==> config.mk <==
export PLATFORM = asap7
export DESIGN_NAME = instruction_fetch_unit
export DESIGN_NICKNAME = d
export VERILOG_FILES = /design/src/rtl/ifu_pkg.sv /design/src/rtl/fetch_fifo.sv /design/src/rtl/instruction_fetch_unit.sv
export SDC_FILE = /design/constraint.sdc
export NUM_CORES = 1
export LEC_CHECK = 0
export BUFFER_PORTS_ARGS = -buffer_cell BUFx4_ASAP7_75t_R
export CAP_MARGIN = 5
export CORE_MARGIN = 1.5
export CORE_UTILIZATION = 50
export CORNER = BC
export DETAILED_ROUTE_END_ITERATION = 12
export PLACE_DENSITY = 0.83
export SLEW_MARGIN = 0
export SYNTH_ARGS = -nofsm -noshare
export SYNTH_HDL_FRONTEND = slang
export SYNTH_HIERARCHICAL = 1
export SYNTH_MINIMUM_KEEP_SIZE = 0
export SYNTH_SLANG_ARGS = --single-unit
export TNS_END_PERCENT = 20
==> constraint.sdc <==
# times in ps, capacitances in fF
create_clock -name Clk -period 250 [get_ports Clk]
set_input_delay 25 -clock Clk [delete_from_list [all_inputs] [get_ports Clk]]
set_output_delay 25 -clock Clk [all_outputs]
set_load 2 [all_outputs]
==> src/rtl/ifu_pkg.sv <==
// Shared types and constants for the instruction fetch unit.
// State encoding, buffer entry layout and PC helpers.
package ifu_pkg;

  typedef enum logic [1:0] {
    S_IDLE = 2'd0,
    S_REQ  = 2'd1,
    S_WAIT = 2'd2
  } state_e;

  localparam logic [31:0] NOP_INSTR        = 32'h0;
  localparam logic [31:0] DEFAULT_RESET_PC = 32'h0;
  localparam logic [31:0] PC_INC           = 32'd4;

  typedef struct packed {
    logic [31:0] pc;
    logic [31:0] instr;
  } fifo_entry_t;

  function automatic logic [31:0] align_pc(
    input logic [31:0] a
  );
    return {a[31:2], 2'b00};
  endfunction

endpackage

==> src/rtl/fetch_fifo.sv <==
// Instruction buffer holding {pc, instr} pairs between fetch and decode.
// Registered storage; flush clears pointers and count in one cycle.
module fetch_fifo
  import ifu_pkg::*;
#(
  parameter int DEPTH = 2
) (
  input  logic                   clk,
  input  logic                   rst,
  input  logic                   push,
  input  logic                   pop,
  input  logic                   flush,
  input  fifo_entry_t            wdata,
  output fifo_entry_t            rdata,
  output logic [$clog2(DEPTH):0] count,
  output logic                   empty,
  output logic                   full
);

  localparam int AW = $clog2(DEPTH);
  localparam int CW = AW + 1;

  fifo_entry_t   mem [DEPTH];
  logic [AW-1:0] wptr;
  logic [AW-1:0] rptr;
  logic          do_push;
  logic          do_pop;

  assign empty   = (count == '0);
  assign full    = (count == CW'(DEPTH));
  assign do_push = push && !full;
  assign do_pop  = pop && !empty;
  assign rdata   = mem[rptr];

  always_ff @(posedge clk) begin
    if (do_push) begin
      mem[wptr] <= wdata;
    end
  end

  always_ff @(posedge clk) begin
    if (rst || flush) begin
      wptr  <= '0;
      rptr  <= '0;
      count <= '0;
    end else begin
      if (do_push) begin
        wptr <= wptr + AW'(1);
      end
      if (do_pop) begin
        rptr <= rptr + AW'(1);
      end
      unique case ({do_push, do_pop})
        2'b10:   count <= count + CW'(1);
        2'b01:   count <= count - CW'(1);
        default: count <= count;
      endcase
    end
  end

endmodule

==> src/rtl/instruction_fetch_unit.sv <==
// PC owner and instruction memory requester with a small return buffer.
// One request in flight; branch redirects flush and drop wrong-path data.
module instruction_fetch_unit
  import ifu_pkg::*;
#(
  parameter logic [31:0] RESET_PC   = DEFAULT_RESET_PC,
  parameter int          FIFO_DEPTH = 2
) (
  input  logic        Clk,
  input  logic        Rst,
  output logic        IMemReq,
  output logic [31:0] IMemAddr,
  input  logic        IMemGnt,
  input  logic        IMemValid,
  input  logic [31:0] IMemRdata,
  output logic [31:0] Instruction,
  output logic [31:0] InstrPC,
  output logic        InstrValid,
  input  logic        InstrReady,
  input  logic        PCSrc,
  input  logic [31:0] BranchTarget
);

  localparam int CW = $clog2(FIFO_DEPTH) + 1;

  state_e      state;
  logic [31:0] fetch_pc;
  logic        drop;
  logic [31:0] target;
  logic [31:0] pc_nxt;
  logic        push;
  logic        pop;
  logic [CW-1:0] count;
  logic [CW-1:0] count_after;
  logic        space_after;
  logic        empty;
  logic        full;
  fifo_entry_t wdata;
  fifo_entry_t head;

  assign target = align_pc(BranchTarget);
  assign pc_nxt = PCSrc ? target : fetch_pc;

  assign push = (state == S_WAIT) && IMemValid
             && !drop && !PCSrc && !full;
  assign pop  = InstrValid && InstrReady && !PCSrc;

  // IMemAddr holds the in-flight address through S_WAIT
  assign wdata.pc    = IMemAddr;
  assign wdata.instr = IMemRdata;

  always_comb begin
    count_after = count;
    if (PCSrc) begin
      count_after = '0;
    end else if (push && !pop) begin
      count_after = count + CW'(1);
    end else if (pop && !push) begin
      count_after = count - CW'(1);
    end
  end

  assign space_after = (count_after < CW'(FIFO_DEPTH));

  fetch_fifo #(
    .DEPTH(FIFO_DEPTH)
  ) u_fifo (
    .clk  (Clk),
    .rst  (Rst),
    .push (push),
    .pop  (pop),
    .flush(PCSrc),
    .wdata(wdata),
    .rdata(head),
    .count(count),
    .empty(empty),
    .full (full)
  );

  assign InstrValid  = !empty;
  assign Instruction = empty ? NOP_INSTR : head.instr;
  assign InstrPC     = empty ? 32'h0 : head.pc;

  // drop set in S_REQ also marks that fetch_pc already holds the target
  always_ff @(posedge Clk) begin
    if (Rst) begin
      state    <= S_IDLE;
      IMemReq  <= 1'b0;
      IMemAddr <= RESET_PC;
      fetch_pc <= RESET_PC;
      drop     <= 1'b0;
    end else begin
      if (PCSrc) begin
        fetch_pc <= target;
      end
      unique case (state)
        S_IDLE: begin
          if (PCSrc || count < CW'(FIFO_DEPTH)) begin
            state    <= S_REQ;
            IMemReq  <= 1'b1;
            IMemAddr <= pc_nxt;
          end
        end
        S_REQ: begin
          if (IMemGnt) begin
            state   <= S_WAIT;
            IMemReq <= 1'b0;
            if (PCSrc) begin
              drop <= 1'b1;
            end else if (!drop) begin
              fetch_pc <= fetch_pc + PC_INC;
            end
          end else if (PCSrc) begin
            drop <= 1'b1;
          end
        end
        S_WAIT: begin
          if (IMemValid) begin
            drop <= 1'b0;
            if (space_after) begin
              state    <= S_REQ;
              IMemReq  <= 1'b1;
              IMemAddr <= pc_nxt;
            end else begin
              state <= S_IDLE;
            end
          end else if (PCSrc) begin
            drop <= 1'b1;
          end
        end
        default: begin
          state   <= S_IDLE;
          IMemReq <= 1'b0;
        end
      endcase
    end
  end

endmodule

**Yosys cells after proc, flatten, opt, wreduce, memory -nomap -nowiden**

Memories as Yosys holds them, arrays and structs flattened. A register that Yosys moved wholly into a read port is not among the register bits.
Index checks and enable logic that the tools add are counted.
Widths: inputs -> output; s select.

- Bits in writable memories: 128
- Register bits: 72
- Memories: 1
- Word-level logic and storage cells: 83

- Magnitude comparators: 2
- Add/sub/neg operators: 5
- Equality and inequality tests: 9
- Mux-type cells: 32
- Reductions and logical operators: 26

Memories:

| name | words | bits a word | rd ports | clocked after memory_dff | wr ports | RTL line | source |
|---|---|---|---|---|---|---|---|
| u_fifo.mem | 2 | 64 | 1 | 1 | 1 | fetch_fifo.sv:23 | `fifo_entry_t mem [DEPTH];` |

Operators by type and width:

| operator | number |
|---|---|
| $mux 32 | 10 |
| $pmux 32 s2 | 1 |
| $add 32x3->32 const B | 1 |
| $mux 2 | 6 |
| $mux 1 | 11 |
| $logic_and 1x1->1 | 10 |
| $ne 2x2->1 const B | 4 |
| $reduce_and 4->1 | 2 |
| $eq 2x2->1 const B | 3 |
| $logic_not 1->1 | 6 |
| $pmux 2 s3 | 1 |
| $reduce_bool 2->1 | 3 |
| $eq 2x1->1 const B | 2 |
| $logic_not 2->1 | 2 |
| $lt 2x2->1 const B | 2 |
| $pmux 2 s2 | 1 |
| $pmux 1 s3 | 1 |
| $reduce_and 3->1 | 1 |
| $add 1x1->1 const B | 2 |
| $add 2x1->2 const B | 1 |
| $logic_or 1x1->1 | 2 |
| $pmux 1 s2 | 1 |
| $sub 2x1->2 const B | 1 |

**Longest topological paths before layout**

Gate-level depths: netlist (run 1).

- Word-level depth: 14
- Mapped depth: 10
- Gate-level depth less buffers: 9

**Cells and area by module**

The synthesis (run 1) kept the hierarchy.

By module, submodules not included:

| module | area each (µm²) | instances | sequential area each (µm²) | cells an instance |
|---|---|---|---|---|
| fetch_fifo | 84.243 | 1 | 38.783 | 649 |
| instruction_fetch_unit | 66.426 | 1 | 19.829 | 535 |

**Least setup slack after synthesis (run 1)**

Ideal clock, no wire load.

- Path kind: register to register
- From: reg u_fifo.count[1]
- To: reg IMemAddr[10]
- Data required time: 239.9 ps
- Clock period less this slack: 265.9 ps
- Cell stages (with the launch flop): 11
- Setup slack: -15.9 ps
- Path buffers: 2
- Arrival: 255.8 ps
- Cells stage by stage: DFFHQNx1 -> INVx1 -> AND2x2 -> INVx1 -> AND4x1 -> AOI211x1 -> OA21x2 -> OR3x1 -> BUFx3 -> BUFx3 -> OA211x2

- Cells in the longest elaborated chain, start to end: 11
- Elaborated cells on any way between the ends: 22
- Classes of those cells: 2 x add/sub; 2 x order compare; 3 x eq/ne; 3 x mux; 12 x reduce/logical

RTL lines:

| what | RTL line | source |
|---|---|---|
| start, declared | fetch_fifo.sv:15 | `output logic [$clog2(DEPTH):0] count,` |
| start signal, assigned | fetch_fifo.sv:54 | `2'b10: count <= count + CW'(1);` |
| start signal, assigned | fetch_fifo.sv:55 | `2'b01: count <= count - CW'(1);` |
| start signal, assigned | fetch_fifo.sv:56 | `default: count <= count;` |
| $eq 2x2->1 * | fetch_fifo.sv:30 | `assign full = (count == CW'(DEPTH));` |
| named net full | instruction_fetch_unit.sv:37 | `logic full;` |
| $logic_not 1->1 * | instruction_fetch_unit.sv:45 | `&& !drop && !PCSrc && !full;` |
| $logic_and 1x1->1 * | instruction_fetch_unit.sv:45 |  |
| $logic_not 1->1 | instruction_fetch_unit.sv:58 | `end else if (pop && !push) begin` |
| $logic_and 1x1->1 | instruction_fetch_unit.sv:58 |  |
| $mux 2 | instruction_fetch_unit.sv:58 |  |
| $mux 2 * | instruction_fetch_unit.sv:56 | `end else if (push && !pop) begin` |
| $mux 2 * | instruction_fetch_unit.sv:54 | `if (PCSrc) begin` |
| $lt 2x2->1 * | instruction_fetch_unit.sv:63 | `assign space_after = (count_after < CW'(FIFO_DEPTH));` |
| $ne 2x2->1 (no line) * | - |  |
| $reduce_and 4->1 (no line) * | - |  |
| end signal, assigned | instruction_fetch_unit.sv:101 | `IMemAddr <= pc_nxt;` |
| end signal, assigned | instruction_fetch_unit.sv:123 | `IMemAddr <= pc_nxt;` |
| end, declared | instruction_fetch_unit.sv:12 | `output logic [31:0] IMemAddr,` |

The timed path passes the listed nets; every way through them passes the cells marked *.
A chain may end at the register's enable or synchronous reset.

**Worst setup path after layout (run 1)**

- From: reg u_fifo.count[1]
- To: out InstrPC[14]

- Cells in the longest elaborated chain, start to end: 2

RTL lines:

| what | RTL line | source |
|---|---|---|
| $logic_not 2->1 | fetch_fifo.sv:29 | `assign empty = (count == '0);` |
| named net empty | instruction_fetch_unit.sv:36 | `logic empty;` |
| $mux 32 | instruction_fetch_unit.sv:82 | `assign InstrPC = empty ? 32'h0 : head.pc;` |
| end, declared | instruction_fetch_unit.sv:17 | `output logic [31:0] InstrPC,` |

The timed path passes the listed nets, and every way through them passes these cells.

==> flow_metrics.tcl, run 1 <==
set metrics [dict create \
    synth_compound_area_share_pct 25.84 \
    insertion_delay_ps 73 \
    wl_um 3411 \
    num_vias 11380 \
    syn-num-nets 1254 \
    die_y_um 20.36 \
    drc 0 \
    clk_path_buf_depth 3 \
    final_max_slew_viol_count 0 \
    required_ps 225 \
    nNetsFinal 1614 \
    row_count 63 \
    htreeDepth 1 \
    avgViaCountPerCell 6.748 \
    grt_overflow 0 \
    final.min_clock_period_ps 265.9 \
    drv_cap 0 \
    die_w_um 20.36 \
    syn_inst 1184 \
    vdd_drop_max_uv 7720 \
    layout_commonest_cell "DFFHQNx1" \
    holdPathStages 5 \
    firstDrtPassIters 4 \
    clkSinkCount 201 \
    setup_viol 59 \
    clk_pin_slew_ps 12 \
    r2r_slack_ps -0.03 \
    whs_endpoint "IMemAddr[23]$_SDFFE_PP0P_" \
    grt_pass1_wl_um 5091 \
    ys_types 35 \
    area_delta_synth_final_pct 28.25 \
    reg2regPathDepth 10 \
    tritoncts "built" \
    finalHoldViolations 0 \
    violations "setup timing" \
    power_density_nw_per_um2 18960 \
    synthAdderAreaFrac_pct 0 \
    routedWlPerCell_um 2.023 \
    skew_ps 6.264 \
    synth-simple-area-share_pct 24.37 \
    worst_slew_pin_slew_ps 139.5 \
    max_freq_mhz 3760 \
    status "finished, violations left" \
    core_um2 294.9 \
    hpwlAfterDp_um 2106 \
    syn_area_per_cell_um2 0.1273 \
    critPathKind "reg2out" \
    grt_usage_pct 9.164 \
    io_pins 168 \
    ant_nets 0 \
    grt_pass1_vias 10400 \
    gp_congestion 0.5447 \
    fin_ws_ps -15.94 \
    layout_common_cells "DFFHQNx1, BUFx2, NOR2x1, BUFx4, INVx1" \
    rsz0062_at_grt "true" \
    start_util_pct 51.10 \
    place_ws_ps 6.833 \
    cts_buffers 25 \
    n_antenna_cell 0 \
    syn-cell-area_um2 150.7 \
    synth_xor_area_share_pct 1.713 \
    reg2reg_from "u_fifo/count[1]$_SDFFE_PP0P_" \
    synth_top_area_share_pct 38.90 \
    portBuffers 165 \
    ys_seq_area_share_pct 38.90 \
    postLayoutCoreUtil_pct 65.53 \
    endpoint_kind "output port" \
    fin_crit_sh_pct 106.4 \
    p_leak_nw 135.1 \
    critPathMaxFanout 65 \
    drt-initial-drc-count 276 \
    slew_headroom_pct 56.40 \
    root_buffer "BUFx4" \
    hold_start "BranchTarget[23]" \
    synth_comb_area_leader "compound AO/OA/AOI/OAI gates" \
    crit_path_start_kind "flip-flop" \
    post-synth-top-area-cell "DFFHQNx1" \
    r2r_end "u_fifo/mem[1][20]$_DFFE_PP_" \
    synth.area.top_cells "DFFHQNx1, NOR2x1, OA21x2" \
    arrival_ps 241 \
    drive_gt1_share_pct 51.41 \
    grt_max_degree 81 \
    min_path_type "in2reg" \
    design.die.area_um2 414.5 \
    synth_warnings 33 \
    ys_ff_latch 201 \
]
==> synthesized netlist by cell type <==
cell type  count
DFFHQNx1     201
AND4x1        12
AND4x2         1
AND3x1         9
NAND2x1       89
OR4x1         12
AO31x2        19
AO221x1        3
OA31x2         4
NOR3x1         3
XNOR2x1        1
OR5x1          6
OA211x2       30
AO32x1         5
AOI21x1        6
AOI211x1      12
AO21x1       100
INVx2          2
BUFx3         15
NOR2x1       159
OR2x2         13
OA21x2       106
XOR2x2         2
BUFx12f        6
NAND3x1        1
OR3x1         22
AND2x2        83
INVx1        122
BUFx6f        10
BUFx2         48
BUFx4f         4
INVx3          1
AO21x2        50
OAI21x1       14
XNOR2x2       13
==> sequential cells by signal, summed over array words and instances (netlist names), named ones only <==
| signal | flops |
|---|---|
| fetch_pc | 32 |
| state | 2 |
| u_fifo/wptr | 1 |
| drop | 1 |
| IMemReq | 1 |
| u_fifo/mem | 128 |
| u_fifo/rptr | 1 |
| u_fifo/count | 2 |
| IMemAddr | 32 |
==> worst max-delay path by stage <==
| stage | endpoint | from | slack, ps |
|---|---|---|---|
| 2_1_floorplan | IMemAddr[17]$_SDFFE_PP0P_ | u_fifo/count[1]$_SDFFE_PP0P_ | -10 |
| 3_3_place_gp | IMemAddr[6]$_SDFFE_PP0P_ | u_fifo/count[1]$_SDFFE_PP0P_ | 11 |
| 3_5_place_dp | IMemAddr[6]$_SDFFE_PP0P_ | u_fifo/count[1]$_SDFFE_PP0P_ | 7 |
| 4_1_cts | InstrPC[6] | flip-flop | -4 |
| 5_1_grt | InstrPC[14] | u_fifo/count[1]$_SDFFE_PP0P_ | -23 |
| 6_report | InstrPC[14] | u_fifo/count[1]$_SDFFE_PP0P_ | -16 |
==> stage by stage <==
step                instance area (um^2)  setup TNS, ps  hold WS, ps  std cells  power, mW
floorplan                          151.2         -96.76        28.58       1184      2.419
global placement                   167.7              0        34.94       1434      2.542
detailed placement                 167.7              0        35.26       1434      2.556
CTS                                189.0         -50.60      0.04576       1672      3.634
global route                       193.2         -955.0        2.291       1686      3.758
finish                             193.2         -506.4        5.716       1686      3.663
==> where the power goes <==
part / internal [mW] / switching, mW
Combinational: 0.604 / 0.333
Sequential: 1.51 / 0.163
Clock: 0.595 / 0.454
Total: 2.71 / 0.950
==> final cells by class <==
type | instances | area [um^2]
clock inverters | 3 | 0.4957
flip-flops and latches | 201 | 58.64
multi-input cells | 775 | 79.29
clock buffers | 40 | 5.963
inverters | 125 | 5.555
fillers | 1326 | 101.6
repair buffers | 416 | 39.61
well taps | 126 | 3.674
==> per-layer routing <==
| metal | part of all wire [%] | wire [um] | track usage [%] | vias to the layer above |
|---|---|---|---|---|
| M7 | 0 | 0 | 0 | - |
| M6 | 0 | 0 | 0 | 0 |
| M5 | 2.5 | 85 | 1.682 | 2 |
| M4 | 11 | 366 | 2.596 | 115 |
| M3 | 48 | 1651 | 18.44 | 659 |
| M2 | 38 | 1307 | 21.82 | 5993 |
| M1 | - | - | - | 4608 |
==> logic make-up (layout without fill, tap and decap cells) <==
| family | Yosys count | in the layout |
|---|---|---|
| AO/OA/AOI/OAI | 349 | 349 |
| flip-flops | 201 | 201 |
| AND/OR/NAND/NOR | 410 | 410 |
| XOR/XNOR | 16 | 16 |
| buffers and inverters | 208 | 584 |
==> worst max-delay path, stage by stage (launching register included) <==
cell and delay, ps:
DFFHQNx1 44, AND2x2 20, INVx1 8, BUFx10 22, AND2x2 31, BUFx4 20
==> what timing repair did <==
item	4_1_cts	5_1_grt
setup endpoints to repair	64	88
pin swaps	0	8
resized for setup	14	66
hold buffers	194	1
hold endpoints to repair	129	1
cloned	1	12
setup buffers	0	1
(Power assumes the default switching activity.)
==> run 2, diff against run 1 <==
--- a/config.mk
+++ b/config.mk
@@ -7,7 +7,6 @@
 export LEC_CHECK = 0
 export BUFFER_PORTS_ARGS = -buffer_cell BUFx4_ASAP7_75t_R
 export CAP_MARGIN = 5
-export CORE_MARGIN = 1.5
 export CORE_UTILIZATION = 50
 export CORNER = BC
 export DETAILED_ROUTE_END_ITERATION = 12
==> flow_metrics.tcl, run 2 (synthesized netlist as in run 1, its figures left out) <==
set metrics [dict create \
    status "finished, violations left" \
    violations "setup timing" \
    num_vias 11240 \
    worst_slew_pin_slew_ps 113.1 \
    hpwlAfterDp_um 2005 \
    drc 0 \
    place_ws_ps 3.615 \
    min_path_type "in2reg" \
    cp_num_buf_inv 2 \
    power_density_nw_per_um2 19320 \
    design.die.area_um2 374.8 \
    reg2regPathDepth 10 \
    skew_ps 4.904 \
    ant_nets 0 \
    total_power_mw 3.766 \
    clk_pin_slew_ps 13 \
    finalHoldViolations 0 \
    io_pins 168 \
    top_regs "u_fifo/mem x128, IMemAddr x32, fetch_pc x32" \
    r2r_end "IMemAddr[6]$_SDFFE_PP0P_" \
    crit_chain "BUFx16f, NAND2x1, OA21x2, AND2x2, BUFx4" \
    setup_viol 80 \
    final.min_clock_period_ps 267.1 \
    critPathMaxFanout 27 \
    cpPeakStageDelay_ps 64 \
    grt_usage_pct 10.07 \
    critPathKind "reg2out" \
    routedWlPerCell_um 1.968 \
    drv_cap 0 \
    arrival_ps 242 \
    firstDrtPassIters 4 \
    grt_pass1_wl_um 4980 \
    core_um2 293.9 \
    clk_path_buf_depth 3 \
    fin_ws_ps -17.10 \
    root_buffer "BUFx4" \
    crit_path_start_kind "flip-flop" \
    layout_common_cells "DFFHQNx1, BUFx2, NOR2x1, BUFx4, INVx1" \
    clkSinkCount 201 \
    cts_buffers 24 \
    layout_commonest_cell "DFFHQNx1" \
    max_freq_mhz 3744 \
    drt-initial-drc-count 234 \
    n_antenna_cell 0 \
    critical_path.top_delay_family "flip-flops" \
    die_w_um 19.36 \
    crit_end "Instruction[8]" \
    gp_congestion 0.5565 \
    start_util_pct 51.26 \
    htreeDepth 1 \
    grt_pass1_vias 10490 \
    area_delta_synth_final_pct 29.37 \
    grt_max_degree 83 \
    required_ps 225 \
    final_max_slew_viol_count 0 \
    rsz0062_at_grt "true" \
    tritoncts "built" \
    reg2reg_from "u_fifo/count[1]$_SDFFE_PP0P_" \
    regMostFlops "u_fifo/mem" \
    drive_gt1_share_pct 51.95 \
    slowest_stage "DFFHQNx3" \
    vdd_drop_max_uv 8371 \
    row_count 63 \
    p_leak_nw 136.5 \
    endpoint_kind "output port" \
    grt_overflow 0 \
    largest_register_ffs 128 \
    portBuffers 165 \
    r2r_slack_ps -5 \
    avgViaCountPerCell 6.661 \
    die_y_um 19.36 \
    insertion_delay_ps 71 \
    nNetsFinal 1613 \
    wl_um 3320 \
    slew_headroom_pct 64.66 \
    fin_crit_sh_pct 106.8 \
    cp.depth 5 \
]
[run 2: final cells by class]
cell class	count	area (um^2)
repair buffers	416	39.73
multi-input cells	775	80.39
clock buffers	41	6.634
flip-flops and latches	201	58.64
inverters	125	5.584
well taps	126	3.674
clock inverters	3	0.2624
fillers	1283	99.01
[run 2: metrics by stage]
| stage | TNS [ps] | instance area [um^2] | util (%) | instances | hold slack, ps |
|---|---|---|---|---|---|
| after floorplan | -96.76 | 151.2 | - | 1184 | 28.58 |
| after detailed placement | 0 | 168.2 | 57.21 | 1435 | 35.12 |
| final | -449.6 | 194.9 | 66.31 | 1687 | 3.602 |
| after global placement | 0 | 168.2 | 57.21 | 1435 | 34.85 |
| after global routing | -941.7 | 194.9 | 66.31 | 1687 | 0.3966 |
| after CTS | -46.90 | 189.9 | 64.60 | 1673 | 0.1703 |
[run 2: worst min path at each step]
stage / from / to / slack [ps] / depth (start not counted)
final: Rst / fetch_pc[19]$_SDFF_PP0_ / 4 / 3
after global routing: PCSrc / u_fifo/wptr$_SDFFE_PP0P_ / 0.4 / 4
after CTS: IMemRdata[11] / u_fifo/mem[0][11]$_DFFE_PP_ / 0.2 / 4
after detailed placement: fetch_pc[0]$_SDFFE_PP0P_ / fetch_pc[0]$_SDFFE_PP0P_ / 35 / 1
after global placement: fetch_pc[0]$_SDFFE_PP0P_ / fetch_pc[0]$_SDFFE_PP0P_ / 35 / 1
after floorplan: IMemRdata[10] / u_fifo/mem[1][10]$_DFFE_PP_ / 29 / 1
[run 2: power breakdown]
group / internal [mW] / switching [mW] / leakage, nW
Sequential: 1.51 / 0.167 / 29.3
Combinational: 0.610 / 0.336 / 101
Clock: 0.679 / 0.460 / 5.93
[run 2: tightest hold or removal path, cell delays in order]
cell and delay [ps]:
BUFx2 10, BUFx4 26, NOR2x1 15
[run 2: layer usage]
layer	vias to the layer above	routed length (um)	GRT usage [%]	part of all wire (%)
M7	-	0	0	0
M6	0	0	0	0
M5	0	84	1.884	2.5
M4	101	319	2.556	9.6
M3	595	1636	21.08	49
M2	5933	1279	23.24	39
M1	4608	-	-	-
[run 2: what timing repair did]
item / in CTS / in global routing
hold endpoints to repair: 121 / 4
setup buffers: 1 / 4
gates cloned: 3 / 7
endpoints found under the setup margin: 64 / 123
resized for setup: 17 / 83
pin swaps: 1 / 13
hold buffers: 190 / 4
==> run 3, diff against run 2 <==
--- a/config.mk
+++ b/config.mk
@@ -7,6 +7,7 @@
 export LEC_CHECK = 0
 export BUFFER_PORTS_ARGS = -buffer_cell BUFx4_ASAP7_75t_R
 export CAP_MARGIN = 5
+export CORE_ASPECT_RATIO = 1.25
 export CORE_UTILIZATION = 50
 export CORNER = BC
 export DETAILED_ROUTE_END_ITERATION = 12
==> flow_metrics.tcl, run 3 (synthesized netlist as in run 1, its figures left out) <==
set metrics [dict create \
    routed-wl-m3_um 1507 \
    grt_max_degree 81 \
    drive_gt1_share_pct 50.19 \
    num_vias 10940 \
    row_count 71 \
    grt_pass1_vias 10500 \
    grt_usage_pct 9.593 \
    min_path_type "in2reg" \
    avgViaCountPerCell 6.491 \
    fin_crit_sh_pct 104.5 \
    design.die.area_um2 375.2 \
    largest_register_ffs 128 \
    postLayoutCoreUtil_pct 64.22 \
    grt_pass1_wl_um 4878 \
    finalHoldViolations 0 \
    vdd_drop_max_uv 7575 \
    n_antenna_cell 0 \
    wl_um 3040 \
    die_y_um 21.41 \
    layout_common_cells "BUFx2, DFFHQNx1, BUFx4, NOR2x1, INVx1" \
    arrival_ps 324 \
    final_max_slew_viol_count 0 \
    status "finished, violations left" \
    globalRoutem4Util_pct 2.146 \
    clk_pin_slew_ps 13 \
    drc 0 \
    start_util_pct 50.71 \
    crit_path_start_kind "flip-flop" \
    skew_ps 5.572 \
    hpwlAfterDp_um 2000 \
    gp_congestion 0.5317 \
    cts_buffers 23 \
    io_pins 168 \
    drv_cap 0 \
    drt-m2-wl_um 1209 \
    use_m3_pct 20.22 \
    root_buffer "BUFx4" \
    top_regs "u_fifo/mem x128, IMemAddr x32, fetch_pc x32" \
    nNetsFinal 1602 \
    drt-initial-drc-count 158 \
    clk_path_buf_depth 3 \
    max_freq_mhz 3827 \
    grt_util_m2_pct 22.20 \
    area_delta_synth_final_pct 26.63 \
    regMostFlops "u_fifo/mem" \
    critPathKind "reg2reg" \
    layout_commonest_cell "BUFx2" \
    insertion_delay_ps 71 \
    rsz0062_at_grt "true" \
    endpoint_kind "flip-flop" \
    slew_headroom_pct 45.76 \
    r2r_slack_ps -11 \
    grt_overflow 0 \
    holdPathStages 4 \
    dr_wl_m4_um 239 \
    die_w_um 17.53 \
    core_um2 297.1 \
    power_density_nw_per_um2 18450 \
    tritoncts "built" \
    final.min_clock_period_ps 261.3 \
    design_area_um2 190.8 \
    firstDrtPassIters 4 \
    worst_slew_pin_slew_ps 173.6 \
    gr-max-usage-layer "M2" \
    clkSinkCount 201 \
    critPathMaxFanout 60 \
    portBuffers 165 \
    violations "setup timing" \
    fin_ws_ps -11.28 \
    reg2regPathDepth 11 \
    placed_area_um2 168.8 \
    required_ps 313 \
    routedWlPerCell_um 1.803 \
    setup_viol 70 \
    htreeDepth 1 \
    p_leak_nw 129.6 \
    ant_nets 0 \
]
==> run 3: path summary, 6_finish.rpt <==
path,start,end
max reg2reg,u_fifo/count[1]$_SDFFE_PP0P_,u_fifo/mem[1][25]$_DFFE_PP_
min,PCSrc,u_fifo/wptr$_SDFFE_PP0P_
min reg2reg,fetch_pc[1]$_SDFFE_PP0P_,fetch_pc[1]$_SDFFE_PP0P_
max,u_fifo/count[1]$_SDFFE_PP0P_,u_fifo/mem[1][25]$_DFFE_PP_
==> run 3: worst max-delay path, stage by stage, from the launching register on <==
cell	delay (ps)
DFFHQNx1	39
BUFx3	15
INVx2	6
AND2x4	14
INVx2	4
AND4x1	29
AND2x4	18
OA211x2	29
BUFx24	25
NOR2x1	15
AO21x1	18
BUFx2	13
==> run 3: what timing repair did <==
item	4_1_cts	5_1_grt
setup buffers	2	1
hold endpoints to repair	126	0
cloned	2	1
pin swaps	16	6
hold buffers	193	0
endpoints found under the setup margin	64	117
gates resized for setup	31	16
==> run 3: routing by layer <==
layer  vias up  share of wire (%)
M4          94                7.9
M7           -                  0
M1        4581                  -
M6           0                  0
M3         495                 50
M5           0                2.7
M2        5774                 40
==> run 3: final cells by class <==
| class | count | area, um^2 |
|---|---|---|
| Clock buffer | 36 | 5.161 |
| Clock inverter | 1 | 0.07290 |
| Fill cell | 1408 | 106.3 |
| Inverter | 125 | 5.584 |
| Multi-Input combinational cell | 775 | 79.69 |
| Sequential cell | 201 | 58.64 |
| Tap cell | 142 | 4.141 |
| Timing Repair Buffer | 406 | 37.50 |
==> run 3: where the power goes <==
| part | leakage (nW) | switching, mW | total (mW) | internal (mW) |
|---|---|---|---|---|
| Combinational | 96.0 | 0.331 | 0.930 | 0.599 |
| Clock | 4.34 | 0.419 | 0.929 | 0.510 |
| Sequential | 29.3 | 0.148 | 1.66 | 1.51 |
| Total | 130 | 0.898 | 3.52 | 2.62 |
==> run 3: metrics by stage <==
step                hold slack, ps  TNS [ps]  power, mW  worst slack, ps  std cells
detailed placement           35.31         0      2.555            6.713       1450
finish                       5.228    -311.9      3.521           -11.28       1686
global placement             34.76         0      2.543            8.874       1450
CTS                          2.704    -135.0      3.526           -4.984       1684
global route                 1.752    -655.7      3.620           -12.31       1686
floorplan                    28.58    -96.76      2.419           -9.605       1184
